[src/rtl/keycode_evt_pkg.sv]
// Shared types for the keycode event scheduler: event encodings, FSM states
// and the "no key" keycode.
package keycode_evt_pkg;

   typedef enum logic [1:0] {
      EV_NONE    = 2'b00,
      EV_PRESS   = 2'b01,
      EV_RELEASE = 2'b10,
      EV_REPEAT  = 2'b11
   } ev_type_t;

   typedef enum logic [1:0] {
      IDLE,
      DELAY,
      REPEAT,
      SWAP
   } state_t;

   localparam logic [7:0] KEY_NONE = 8'h00;

endpackage

[src/rtl/sync_fifo_fwft.sv]
// First-word-fall-through FIFO; a push into a full FIFO with no same-cycle
// pop is dropped and latches the sticky overflow flag.
module sync_fifo_fwft #(
   parameter int WIDTH = 10,
   parameter int DEPTH = 4
) (
   input  logic             clk,
   input  logic             rst,
   input  logic             push,
   input  logic [WIDTH-1:0] push_data,
   output logic             out_valid,
   input  logic             out_ready,
   output logic [WIDTH-1:0] out_data,
   input  logic             clr_overflow,
   output logic             overflow
);

   localparam int AW = (DEPTH > 1) ? $clog2(DEPTH) : 1;
   localparam int CW = $clog2(DEPTH) + 1;

   logic [WIDTH-1:0] mem [DEPTH];
   logic [AW-1:0]    wr_ptr;
   logic [AW-1:0]    rd_ptr;
   logic [CW-1:0]    count;
   logic [WIDTH-1:0] last_q;
   logic             empty;
   logic             full;
   logic             pop;
   logic             wr_en;
   logic             drop;

   assign empty     = (count == '0);
   assign full      = (count == CW'(DEPTH));
   assign pop       = out_valid & out_ready;
   assign wr_en     = push & (~full | pop);
   assign drop      = push & full & ~pop;
   assign out_valid = ~empty;
   // When empty, keep presenting the most recently popped entry.
   assign out_data  = empty ? last_q : mem[rd_ptr];

   always_ff @(posedge clk) begin
      if (rst) begin
         wr_ptr   <= '0;
         rd_ptr   <= '0;
         count    <= '0;
         last_q   <= '0;
         overflow <= 1'b0;
      end else begin
         if (wr_en) begin
            mem[wr_ptr] <= push_data;
            wr_ptr      <= wr_ptr + 1'b1;
         end
         if (pop) begin
            last_q <= mem[rd_ptr];
            rd_ptr <= rd_ptr + 1'b1;
         end
         case ({wr_en, pop})
            2'b10:   count <= count + 1'b1;
            2'b01:   count <= count - 1'b1;
            default: count <= count;
         endcase
         if (drop)
            overflow <= 1'b1;
         else if (clr_overflow)
            overflow <= 1'b0;
      end
   end

endmodule

[src/rtl/keycode_event_scheduler.sv]
// Turns the raw keycode level into debounced PRESS/RELEASE/REPEAT events,
// queued in a small FWFT FIFO for the game logic.
module keycode_event_scheduler
   import keycode_evt_pkg::*;
#(
   parameter int DEBOUNCE_CYC = 4,
   parameter int REPEAT_DELAY = 25000000,
   parameter int REPEAT_RATE  = 5000000,
   parameter int FIFO_DEPTH   = 4
) (
   input  logic       Clk,
   input  logic       Reset,
   input  logic [7:0] keycode,
   input  logic       enable,
   output logic       ev_valid,
   input  logic       ev_ready,
   output logic [7:0] ev_code,
   output logic [1:0] ev_type,
   output logic [7:0] cur_key,
   output logic       overflow,
   input  logic       clr_overflow,
   output state_t     dbg_state
);

   localparam int RPT_MAX = (REPEAT_DELAY > REPEAT_RATE) ? REPEAT_DELAY : REPEAT_RATE;
   localparam int RW      = (RPT_MAX > 1) ? $clog2(RPT_MAX) : 1;

   logic [7:0]    sample_q;
   logic [7:0]    cand_q;
   logic [7:0]    db_cnt;
   logic          accept;
   state_t        state;
   logic [RW-1:0] rpt_cnt;
   logic          push;
   ev_type_t      push_type;
   logic [7:0]    push_code;
   logic [9:0]    head;

   // A candidate held for DEBOUNCE_CYC samples that differs from cur_key is a new key level.
   assign accept = (db_cnt == 8'(DEBOUNCE_CYC)) && (cand_q != cur_key);

   always_comb begin
      push      = 1'b0;
      push_type = EV_NONE;
      push_code = KEY_NONE;
      if (enable) begin
         if (state == SWAP) begin
            // The pending PRESS goes out unless the key was already dropped again.
            if (!(accept && cand_q == KEY_NONE)) begin
               push      = 1'b1;
               push_type = EV_PRESS;
               push_code = accept ? cand_q : cur_key;
            end
         end else if (accept) begin
            push      = 1'b1;
            push_type = (cur_key == KEY_NONE) ? EV_PRESS : EV_RELEASE;
            push_code = (cur_key == KEY_NONE) ? cand_q : cur_key;
         end else if ((state == DELAY && rpt_cnt == RW'(REPEAT_DELAY - 1)) ||
                      (state == REPEAT && rpt_cnt == RW'(REPEAT_RATE - 1))) begin
            push      = 1'b1;
            push_type = EV_REPEAT;
            push_code = cur_key;
         end
      end
   end

   always_ff @(posedge Clk) begin
      if (Reset) begin
         sample_q <= KEY_NONE;
         cand_q   <= KEY_NONE;
         db_cnt   <= '0;
         cur_key  <= KEY_NONE;
         state    <= IDLE;
         rpt_cnt  <= '0;
      end else begin
         sample_q <= keycode;
         if (sample_q != cand_q) begin
            cand_q <= sample_q;
            db_cnt <= 8'd1;
         end else if (db_cnt < 8'(DEBOUNCE_CYC)) begin
            db_cnt <= db_cnt + 8'd1;
         end
         if (accept)
            cur_key <= cand_q;

         if (!enable) begin
            state   <= IDLE;
            rpt_cnt <= '0;
         end else if (state == SWAP || accept) begin
            rpt_cnt <= '0;
            if (accept && cand_q == KEY_NONE)
               state <= IDLE;
            else if (state == SWAP || cur_key == KEY_NONE)
               state <= DELAY;
            else
               state <= SWAP;
         end else begin
            case (state)
               DELAY: begin
                  if (rpt_cnt == RW'(REPEAT_DELAY - 1)) begin
                     rpt_cnt <= '0;
                     state   <= REPEAT;
                  end else begin
                     rpt_cnt <= rpt_cnt + 1'b1;
                  end
               end
               REPEAT: begin
                  if (rpt_cnt == RW'(REPEAT_RATE - 1))
                     rpt_cnt <= '0;
                  else
                     rpt_cnt <= rpt_cnt + 1'b1;
               end
               default: rpt_cnt <= '0;
            endcase
         end
      end
   end

   assign dbg_state = state;

   // Handshake: the head event transfers on a rising edge where ev_valid and ev_ready are both 1;
   // ev_valid never depends on ev_ready, and ev_code/ev_type stay stable while ev_valid=1 and ev_ready=0.
   sync_fifo_fwft #(
      .WIDTH(10),
      .DEPTH(FIFO_DEPTH)
   ) u_fifo (
      .clk          (Clk),
      .rst          (Reset),
      .push         (push),
      .push_data    ({push_type, push_code}),
      .out_valid    (ev_valid),
      .out_ready    (ev_ready),
      .out_data     (head),
      .clr_overflow (clr_overflow),
      .overflow     (overflow)
   );

   assign ev_type = head[9:8];
   assign ev_code = head[7:0];

endmodule
[config.mk]
export PLATFORM = ihp-sg13g2
export DESIGN_NAME = keycode_event_scheduler
export DESIGN_NICKNAME = d
export VERILOG_FILES = /design/src/rtl/keycode_evt_pkg.sv /design/src/rtl/sync_fifo_fwft.sv /design/src/rtl/keycode_event_scheduler.sv
export SDC_FILE = /design/constraint.sdc
export NUM_CORES = 1
export LEC_CHECK = 0
export BUFFER_PORTS_ARGS = -buffer_cell sg13g2_buf_2
export CAP_MARGIN = 10
export CORE_ASPECT_RATIO = 0.5
export CORE_MARGIN = 22
export CORE_UTILIZATION = 60
export DETAILED_ROUTE_END_ITERATION = 12
export GPL_TIMING_DRIVEN = 0
export PLACE_DENSITY_LB_ADDON = 0.25
export SYNTH_ARGS = -nofsm -noshare
export SYNTH_HDL_FRONTEND = slang
export SYNTH_SLANG_ARGS = --single-unit
[constraint.sdc]
create_clock -name Clk -period 2.4 [get_ports Clk]
set_clock_uncertainty 0.05 [all_clocks]
set_input_delay 0.72 -clock Clk [delete_from_list [all_inputs] [get_ports Clk]]
set_output_delay 0.72 -clock Clk [all_outputs]
set_load 0.1 [all_outputs]
==> flow_summary.yaml, run 1 <==
power_and_ir_drop:
  leakagePower_nw: 322
  p_per_area_nw_per_um2: 408
  ir_drop_v: 0.00852
route:
  drtIter0Drc: 227
  drt-total-wl_um: 19000
  vias: 4400
  wl_metal3_um: 7990
  via_per_inst: 5.68
  wl_per_cell_um: 24.6
  wl_metal4_um: 675
  ant_nets: 0
  firstDrtPassIters: 4
  drcViolationCount: 0
  metal2Wirelength_um: 10300
place:
  place_ws_ns: 0.0126
  place.gp.congestion: 0.486
  port_buffers: 32
  hpwl_um: 13300
timing:
  timing.final.ws_setup_ns: 0.136
  slew_viol_final: 0
  max_freq_mhz: 442
  slew_headroom_pct: 85.1
  finalSetupViolCount: 0
  final.period_utilization_pct: 94.3
  fanout_violations: 1
  worstMarginPinSlew_ns: 0.374
  final.min_clock_period_ns: 2.26
  hold_viol: 0
  rsz0062_at_grt: "no"
  fin_setup_tns_ns: 0
clock_network:
  root_buffer: "buf_8"
  cts_made_buffers: 49
  cts_sinks: 119
  insertion_delay_ns: 0.37
  cts_tree: "done"
  cts_buffer_depth: 3
  clk_pin_slew_ns: 0.02
  htreeDepth: 5
synthesis:
  yosys_register_bits: 119
  synth_top_area_share_pct: 54.4
  ys_seq_area_share_pct: 54.4
  yosysWarningCount: 1
  synth_cell_types: 35
  synth_area_leader_cell: "dfrbpq_1"
  synth.avg_cell_area_sq_um: 19.6
  synth_area_leaders: "dfrbpq_1, mux2_1, nand2_1, mux4_1, nor2_1"
  synth_area_sq_um: 10700
  synth_cells: 546
global_routing:
  use_metal3_pct: 12.1
  metal2_usage_pct: 20.6
  grt.busiest_layer: "Metal2"
  grt_max_degree: 17
  antenna_found_initial: 0
  grt_pass1_wl_um: 29900
  overflow: 0
  track_usage_pct: 7.97
  first_global_vias: 4512
  grtUsagemetal4_pct: 0.150
worst_setup_path:
  crit_top_cell: "buf_2"
  arrival_ns: 1.49
  path_delay_family: "buffers and inverters"
  max_stage_delay_ns: 0.19
  path_cells: "buf_1, nor3_2, buf_2, buf_4, mux2_1, buf_2"
  worstSetupPathType: "register to output port"
  start_kind: "register"
  crit_path_end_kind: "output port"
  required_ns: 1.63
  crit_fanout: 8
  path_buf_inv: 4
  slowest_stage: "buf_2"
run_status:
  violations: "fanout limit"
  outcome: "complete, but fails checks"
layout:
  areaGrowthSynthToFinish_pct: 26.9
  drive_gt1_share_pct: 14.0
  antenna_cells: 0
  final_nets: 780
  utilization_pct: 79.5
run:
  cap_violations: 0
die:
  nWellTaps: 0
  fp.coreArea_sq_um: 17100
  die_area_sq_um: 32300
  start_util_pct: 62.6
  die-height_um: 139
  dieWidth_um: 233
  rows: 24
  ios: 35
worst_hold_path:
  hp-class: "register to register"
## stage by stage
stage	power (mW)	std cells	hold slack [ns]	area, sq um
2_1_floorplan	2.78	664	0.202	11600
3_3_place_gp	2.79	696	0.212	11900
3_5_place_dp	2.80	714	0.214	12000
4_1_cts	5.55	772	0.221	13600
5_1_grt	5.67	774	0.228	13600
6_report	5.55	774	0.217	13600
## cell type report
| class | count | area, sq um |
|---|---|---|
| timing repair buffer | 52 | 468 |
| clock buffer | 49 | 1500 |
| inverter | 19 | 107 |
| multi-input combinational | 374 | 4400 |
| clock inverter | 9 | 49.0 |
| sequential | 119 | 5830 |
| fill | 653 | 3510 |
| tie | 119 | 864 |
| buffer | 33 | 379 |
## repair_timing
action	4_1_cts	5_1_grt
pin swaps	0	1
hold buffers	0	0
endpoints found under the setup margin	8	19
setup buffers	0	2
endpoints found under the hold margin	0	0
gates resized for setup	5	4
## cells by family after synthesis
family	Yosys count	share of synthesized area, %
mux	63	12.5
simple gates	207	17.0
buf+inv	52	4.52
flops	119	54.4
xor+xnor	44	5.96
compound gates	60	5.50
other cells	1	0.0677
## layout by cell type, fill, tap and decap left out
| cell type | instances |
|---|---|
| dfrbpq_1 | 119 |
| tiehi | 119 |
| nand2_1 | 54 |
| mux2_1 | 53 |
| nor2_1 | 50 |
| buf_8 | 41 |
| buf_1 | 37 |
| buf_2 | 35 |
| inv_1 | 26 |
| a21oi_1 | 25 |
| o21ai_1 | 23 |
| xor2_1 | 22 |
| xnor2_1 | 22 |
| nor2b_1 | 21 |
| and2_1 | 17 |
| buf_16 | 16 |
| nand2b_1 | 13 |
| mux4_1 | 10 |
| nand4_1 | 10 |
| nand3_1 | 10 |
| nor4_1 | 8 |
| nor3_2 | 5 |
| buf_4 | 5 |
| a21o_1 | 5 |
| and3_1 | 4 |
| nor3_1 | 4 |
| or4_1 | 3 |
| and4_1 | 3 |
| a22oi_1 | 3 |
| a221oi_1 | 3 |
| inv_2 | 2 |
| nand3b_1 | 2 |
| a21oi_2 | 1 |
| and2_2 | 1 |
| nor4_2 | 1 |
| and3_2 | 1 |
## layer usage
metal | share of wire [%] | up-vias
Metal5 | 0.0053 | -
Metal4 | 3.6 | 2
Metal3 | 42 | 103
Metal2 | 54 | 1991
Metal1 | - | 2304
## flip-flops by register name (all words and copies together), names as in the netlist, named ones only
name	flops
u_fifo.mem	40
u_fifo.wr_ptr	2
sample_q	8
u_fifo.last_q	10
u_fifo.rd_ptr	2
db_cnt	8
dbg_state	2
cur_key	8
rpt_cnt	25
u_fifo.count	3
u_fifo.overflow	1
cand_q	8
## synth_stat cells (all sizes together)
| cell | n |
|---|---|
| a21o | 5 |
| a21oi | 26 |
| a221oi | 3 |
| a22oi | 3 |
| and2 | 18 |
| and3 | 5 |
| and4 | 3 |
| buf | 33 |
| dfrbpq | 119 |
| inv | 19 |
| mux2 | 53 |
| mux4 | 10 |
| nand2 | 54 |
| nand2b | 13 |
| nand3 | 10 |
| nand3b | 2 |
| nand4 | 10 |
| nor2 | 50 |
| nor2b | 21 |
| nor3 | 9 |
| nor4 | 9 |
| o21ai | 23 |
| or4 | 3 |
| tiehi | 1 |
| xnor2 | 22 |
| xor2 | 22 |
## power breakdown
| part | internal [mW] | total (mW) | switching [mW] |
|---|---|---|---|
| Sequential | 2.70 | 2.71 | 0.00970 |
| Clock | 1.98 | 2.77 | 0.788 |
| Combinational | 0.0240 | 0.0728 | 0.0487 |
| Total | 4.71 | 5.55 | 0.846 |
## worst paths after layout
kind / to / depth (start not counted) / slack, ns / start
max reg2reg: u_fifo.mem[1][5]$_DFFE_PP_ / 11 / 0.15 / rpt_cnt[8]$_SDFF_PP0_
min: db_cnt[5]$_SDFFE_PP0N_ / 1 / 0.22 / db_cnt[5]$_SDFFE_PP0N_
max: ev_code[6] / 6 / 0.14 / u_fifo.count[0]$_SDFFE_PP0P_
min reg2reg: db_cnt[5]$_SDFFE_PP0N_ / 1 / 0.22 / db_cnt[5]$_SDFFE_PP0N_
No activity file was read; power rests on OpenSTA's default activity.
==> run 2, diff against run 1 <==
--- a/config.mk
+++ b/config.mk
@@ -8,8 +8,7 @@
 export BUFFER_PORTS_ARGS = -buffer_cell sg13g2_buf_2
 export CAP_MARGIN = 10
 export CORE_ASPECT_RATIO = 0.5
-export CORE_MARGIN = 22
-export CORE_UTILIZATION = 60
+export CORE_UTILIZATION = 36
 export DETAILED_ROUTE_END_ITERATION = 12
 export GPL_TIMING_DRIVEN = 0
 export PLACE_DENSITY_LB_ADDON = 0.25
==> run 2 against run 1 <==
Compared with the run above: the run still ends with fanout limit unresolved; power fell by 0.13%; via count fell by 4.5%; wire length fell by 2.2%; design area barely moved; setup slack got worse by 0.028 ns.
==> flow_summary.yaml, run 2 (same netlist as run 1, synthesis figures left out) <==
place:
  placed_cells: 714
  port_buffers: 32
  place.gp.congestion: 0.444
  hpwl_um: 13500
  placedInstanceArea_sq_um: 12000
route:
  firstDrtPassIters: 4
  drcViolationCount: 0
  drt-total-wl_um: 18600
  vias: 4203
  wl_per_cell_um: 24.0
  ant_nets: 0
  drtIter0Drc: 197
  via_per_inst: 5.43
layout:
  multi_input_area_sq_um: 4410
  areaGrowthSynthToFinish_pct: 27.0
  final_nets: 780
  antenna_cells: 0
  layout_common_cells: "dfrbpq_1, tiehi, nand2_1"
  final_area_sq_um: 13600
  fillers: 1651
  reg_top3: "u_fifo.mem (40), rpt_cnt (25), u_fifo.last_q (10)"
  drive_gt1_share_pct: 14.3
  largest_register: "u_fifo.mem"
  final_cells: 774
  largest_reg_flops: 40
  seqCellArea_sq_um: 5830
worst_setup_path:
  reg2reg_depth: 11
  crit_fanout: 8
  slowest_stage: "buf_1"
  path_cells: "buf_1, buf_1, mux4_1, mux2_1, buf_2"
  required_ns: 1.63
  timing.rr.start: "rpt_cnt[8]$_SDFF_PP0_"
  rrSetupSlack_ns: 0.25
  start_kind: "register"
  max_stage_delay_ns: 0.28
  r2r-end: "u_fifo.mem[1][7]$_DFFE_PP_"
  crit_top_cell: "buf_1"
  path_buf_inv: 3
  path_delay_family: "buffers and inverters"
  crit_path_end_kind: "output port"
  worstSetupPathType: "register to output port"
  arrival_ns: 1.52
die:
  start_util_pct: 37.6
  nWellTaps: 0
  fp.coreArea_sq_um: 28500
  ios: 35
  die-height_um: 157
  rows: 31
  dieWidth_um: 279
  die_area_sq_um: 43800
run:
  cap_violations: 0
clock_network:
  cts_made_buffers: 49
  insertion_delay_ns: 0.37
  htreeDepth: 5
  clk_pin_slew_ns: 0.02
  cts_buffer_depth: 3
  root_buffer: "buf_8"
  cts_tree: "done"
  cts_sinks: 119
global_routing:
  grt.busiest_layer: "Metal2"
  overflow: 0
  grtUsagemetal4_pct: 0
  antenna_found_initial: 0
  track_usage_pct: 5.90
  metal2_usage_pct: 15.1
  use_metal3_pct: 9.13
  grt_pass1_wl_um: 29700
  first_global_vias: 4585
  grt_max_degree: 17
worst_hold_path:
  hp-class: "register to register"
  holdPathStages: 1
  hp-start: "db_cnt[7]$_SDFFE_PP0N_"
  min_to: "db_cnt[7]$_SDFFE_PP0N_"
timing:
  fanout_violations: 1
  max_freq_mhz: 436
  rsz0062_at_grt: "no"
  slew_headroom_pct: 83.3
  hold_viol: 0
  final.min_clock_period_ns: 2.29
  finalSetupViolCount: 0
  worstMarginPinSlew_ns: 0.420
  slew_viol_final: 0
  final.period_utilization_pct: 95.5
power_and_ir_drop:
  leakagePower_nw: 1010
  ir_drop_v: 0.0105
  p_per_area_nw_per_um2: 408
run_status:
  outcome: "complete, but fails checks"
  violations: "fanout limit"
[run 2: how the worst max path moves through the flow]
stage / endpoint / slack [ns] / start / depth (start not counted)
2_1_floorplan: ev_code[0] / 0.47 / register / 3
3_3_place_gp: u_fifo.mem[3][6]$_DFFE_PP_ / 0.28 / Reset / 8
3_5_place_dp: u_fifo.mem[2][4]$_DFFE_PP_ / -0.07 / Reset / 9
4_1_cts: ev_code[2] / 0.03 / u_fifo.count[0]$_SDFFE_PP0P_ / 6
5_1_grt: ev_type[0] / 0.004 / u_fifo.count[0]$_SDFFE_PP0P_ / 6
6_report: ev_type[1] / 0.11 / register / 5
[run 2: worst reg2reg max path, stage delays in order, from the launching register on]
cell	delay (ns)
dfrbpq_1	0.16
buf_1	0.15
nand4_1	0.17
nor4_2	0.17
nand4_1	0.22
a22oi_1	0.14
buf_2	0.13
o21ai_1	0.17
nor3_2	0.13
buf_8	0.11
buf_1	0.23
mux2_1	0.22
[run 2: final cells by class]
class / instances / area share [%]
flip-flops and latches: 119 / 42.8
multi-input cells: 374 / 32.4
clock buffers: 49 / 11.1
tie cells: 119 / 6.34
repair buffers: 52 / 3.43
plain buffers: 33 / 2.79
inverters: 19 / 0.786
clock inverters: 9 / 0.360
[run 2: routing by layer]
metal | wire, um | vias up
Metal5 | 11 | -
Metal4 | 107 | 2
Metal3 | 7840 | 33
Metal2 | 10600 | 1871
Metal1 | - | 2297
[run 2: metrics by stage]
| stage | setup WS (ns) | power [mW] | utilization, % | setup TNS, ns | hold slack, ns |
|---|---|---|---|---|---|
| floorplan | 0.465 | 2.78 | - | 0 | 0.202 |
| global placement | 0.280 | 2.80 | 41.6 | 0 | 0.214 |
| detailed placement | -0.0726 | 2.80 | 42.1 | -1.36 | 0.212 |
| CTS | 0.0334 | 5.57 | 47.6 | 0 | 0.221 |
| global route | 0.00373 | 5.70 | 47.7 | 0 | 0.230 |
| finish | 0.108 | 5.55 | 47.7 | 0 | 0.216 |
[run 2: what timing repair did]
item / 4_1_cts / 5_1_grt
resized for setup: 5 / 6
setup buffers: 0 / 2
pin swaps: 0 / 1
hold buffers: 0 / 0
setup endpoints to repair: 9 / 41
[run 2: report_power, final]
| group | total, mW | internal (mW) | switching, mW |
|---|---|---|---|
| Sequential | 2.71 | 2.70 | 0.00892 |
| Clock | 2.76 | 1.98 | 0.781 |
| Combinational | 0.0726 | 0.0240 | 0.0485 |
| Total | 5.55 | 4.71 | 0.839 |
==> run 3, diff against run 2 <==
--- a/config.mk
+++ b/config.mk
@@ -7,6 +7,8 @@
 export LEC_CHECK = 0
 export BUFFER_PORTS_ARGS = -buffer_cell sg13g2_buf_2
 export CAP_MARGIN = 10
+export CELL_PAD_IN_SITES_DETAIL_PLACEMENT = 1
+export CELL_PAD_IN_SITES_GLOBAL_PLACEMENT = 1
 export CORE_ASPECT_RATIO = 0.5
 export CORE_UTILIZATION = 36
 export DETAILED_ROUTE_END_ITERATION = 12
@@ -14,4 +16,5 @@
 export PLACE_DENSITY_LB_ADDON = 0.25
 export SYNTH_ARGS = -nofsm -noshare
 export SYNTH_HDL_FRONTEND = slang
+export SYNTH_HIERARCHICAL = 1
 export SYNTH_SLANG_ARGS = --single-unit
==> run 3 against run 2 <==
Compared with the run above: the run still ends with fanout limit unresolved; combinational power increased by 5.9%; sequential power about the same; core utilization increased by 0.097 points; largest cell class unchanged; critical endpoint unchanged; maximum frequency increased by 1.9%.
==> flow_summary.yaml, run 3 <==
run_status:
  outcome: "complete, but fails checks"
  violations: "fanout limit"
layout:
  drive_gt1_share_pct: 16.1
  fillers: 1828
  final_cells: 762
  reg_top3: "u_fifo/mem (40), rpt_cnt (25), u_fifo/last_q (10)"
  antenna_cells: 0
  final_common_cell: "tiehi"
  largest_reg_flops: 40
  final_nets: 768
  largest_register: "u_fifo/mem"
  final_area_sq_um: 13500
  multi_input_area_sq_um: 4430
  seqCellArea_sq_um: 5830
  areaGrowthSynthToFinish_pct: 28.2
  layout_common_cells: "tiehi, dfrbpq_1, nand2_1"
  utilization_pct: 47.8
synthesis:
  synth_common_cells: "dfrbpq_1, nand2_1, mux2_1"
  synth_ff_type: "dfrbpq_1"
  synth_top_area_share_pct: 55.2
  ys_seq_area_share_pct: 55.2
  synth_cells: 530
  yosys_register_bits: 119
  synth_area_leaders: "dfrbpq_1, mux2_1, nand2_1, mux4_1, xor2_1"
  synth_area_leader_cell: "dfrbpq_1"
  synth_cell_types: 36
  synth_area_sq_um: 10600
  yosysWarningCount: 4
  synth_most_common_cell: "dfrbpq_1"
  synth.avg_cell_area_sq_um: 19.9
die:
  ios: 35
  start_util_pct: 37.3
  rows: 31
  dieWidth_um: 277
  die_area_sq_um: 43300
  nWellTaps: 0
  die-height_um: 156
  fp.coreArea_sq_um: 28300
place:
  place.gp.congestion: 0.453
  placed_cells: 698
  place_ws_ns: -0.112
  port_buffers: 34
  placedInstanceArea_sq_um: 11800
  hpwl_um: 14400
route:
  drt-total-wl_um: 19400
  drtIter0Drc: 168
  firstDrtPassIters: 4
  vias: 4112
  via_per_inst: 5.40
  ant_nets: 0
  drcViolationCount: 0
  wl_per_cell_um: 25.4
  metal2Wirelength_um: 11000
  wl_metal3_um: 8260
  wl_metal4_um: 165
  highest_layer: "Metal4"
timing:
  finalSetupViolCount: 0
  worstMarginPinSlew_ns: 0.395
  fanout_violations: 1
  hold_viol: 0
  slew_viol_final: 0
  slew_headroom_pct: 84.3
  max_freq_mhz: 445
  final.period_utilization_pct: 93.7
  final.min_clock_period_ns: 2.25
  timing.hold.ws_ns: 0.227
  fin_setup_tns_ns: 0
  timing.final.ws_setup_ns: 0.151
  rsz0062_at_grt: "no"
worst_setup_path:
  reg2reg_depth: 13
  worstSetupPathType: "register to output port"
  rrSetupSlack_ns: 0.23
  start_kind: "register"
  crit_fanout: 8
  required_ns: 1.63
  timing.rr.start: "rpt_cnt[1]$_SDFF_PP0_"
  crit_path_end_kind: "output port"
  r2r-end: "u_fifo/mem[2][3]$_DFFE_PP_"
  arrival_ns: 1.48
clock_network:
  cts_tree: "done"
  root_buffer: "buf_8"
  clk_pin_slew_ns: 0.02
  cts_buffer_depth: 3
  cts_made_buffers: 49
  insertion_delay_ns: 0.37
  htreeDepth: 5
  holdBufCountCts: 0
  cts_sinks: 119
global_routing:
  antenna_found_initial: 0
  grt_pass1_wl_um: 31100
  first_global_vias: 4558
  overflow: 0
  track_usage_pct: 6.17
  grt_max_degree: 17
run:
  cap_violations: 0
power_and_ir_drop:
  p_per_area_nw_per_um2: 411
  p_total_mw: 5.57
  ir_drop_v: 0.00316
  leakagePower_nw: 940
worst_hold_path:
  hp-class: "register to register"
  hp-start: "db_cnt[3]$_SDFFE_PP0N_"
  min_to: "db_cnt[3]$_SDFFE_PP0N_"
  holdPathStages: 1
run 3: changes by cell type after synthesis, moves of 5 or more:
| cell | delta |
|---|---|
| nand2b_1 | -6 |
| nor2_1 | -6 |
| nand4_1 | +6 |
| nor4_2 | +5 |
| buf_2 | +6 |
| buf_1 | -14 |
| buf_8 | -5 |
| nand2_1 | +8 |
run 3: where the power goes:
part / internal, mW / switching (mW)
Clock: 1.98 / 0.794
Combinational: 0.0275 / 0.0493
Sequential: 2.70 / 0.00986
Total: 4.71 / 0.853
run 3: cells by family (layout without fill, tap and decap cells):
logic type / after synthesis / after routing / synth area share (%)
simple gates: 210 / 210 / 17.9
flops: 119 / 119 / 55.2
mux: 63 / 63 / 12.7
compound gates: 54 / 54 / 4.85
xor+xnor: 45 / 45 / 6.19
buf+inv: 37 / 152 / 2.97
other cells: 2 / 119 / 0.138
run 3: worst max path at each step:
stage / startpoint / endpoint / slack [ns]
after detailed placement: db_cnt[4]$_SDFFE_PP0N_ / u_fifo/mem[2][3]$_DFFE_PP_ / -0.11
after floorplan: cur_key[1]$_SDFF_PP0_ / u_fifo/mem[0][9]$_DFFE_PP_ / 0.24
final: register / ev_type[1] / 0.15
after global placement: db_cnt[4]$_SDFFE_PP0N_ / u_fifo/mem[2][1]$_DFFE_PP_ / 0.20
after CTS: u_fifo/count[0]$_SDFFE_PP0P_ / ev_type[0] / 0.01
after global routing: register / ev_type[1] / 0.009
run 3: cell type report:
| class | count | area share, % |
|---|---|---|
| multi-input cells | 372 | 32.8 |
| tie cells | 119 | 6.38 |
| repair buffers | 57 | 3.97 |
| plain buffers | 21 | 1.68 |
| inverters | 16 | 0.644 |
| flip-flops and latches | 119 | 43.1 |
| clock buffers | 49 | 11.1 |
| clock inverters | 9 | 0.362 |
run 3: metal layers:
| metal | track usage, % | up-vias |
|---|---|---|
| Metal5 | 0 | - |
| Metal4 | 0 | 0 |
| Metal3 | 9.61 | 30 |
| Metal2 | 15.8 | 1815 |
| Metal1 | - | 2267 |
run 3: repair_timing:
action                     4_1_cts  5_1_grt
resized for setup                7       13
cloned                           0        0
hold endpoints to repair         0        0
pin swaps                        0        2
setup endpoints to repair       40       40
setup buffers                    0        6
run 3: worst max-delay path: stages (launching register included):
cell and delay [ns]:
dfrbpq_1 0.17, buf_1 0.12, buf_1 0.27, mux4_1 0.23, mux2_1 0.14, buf_2 0.19
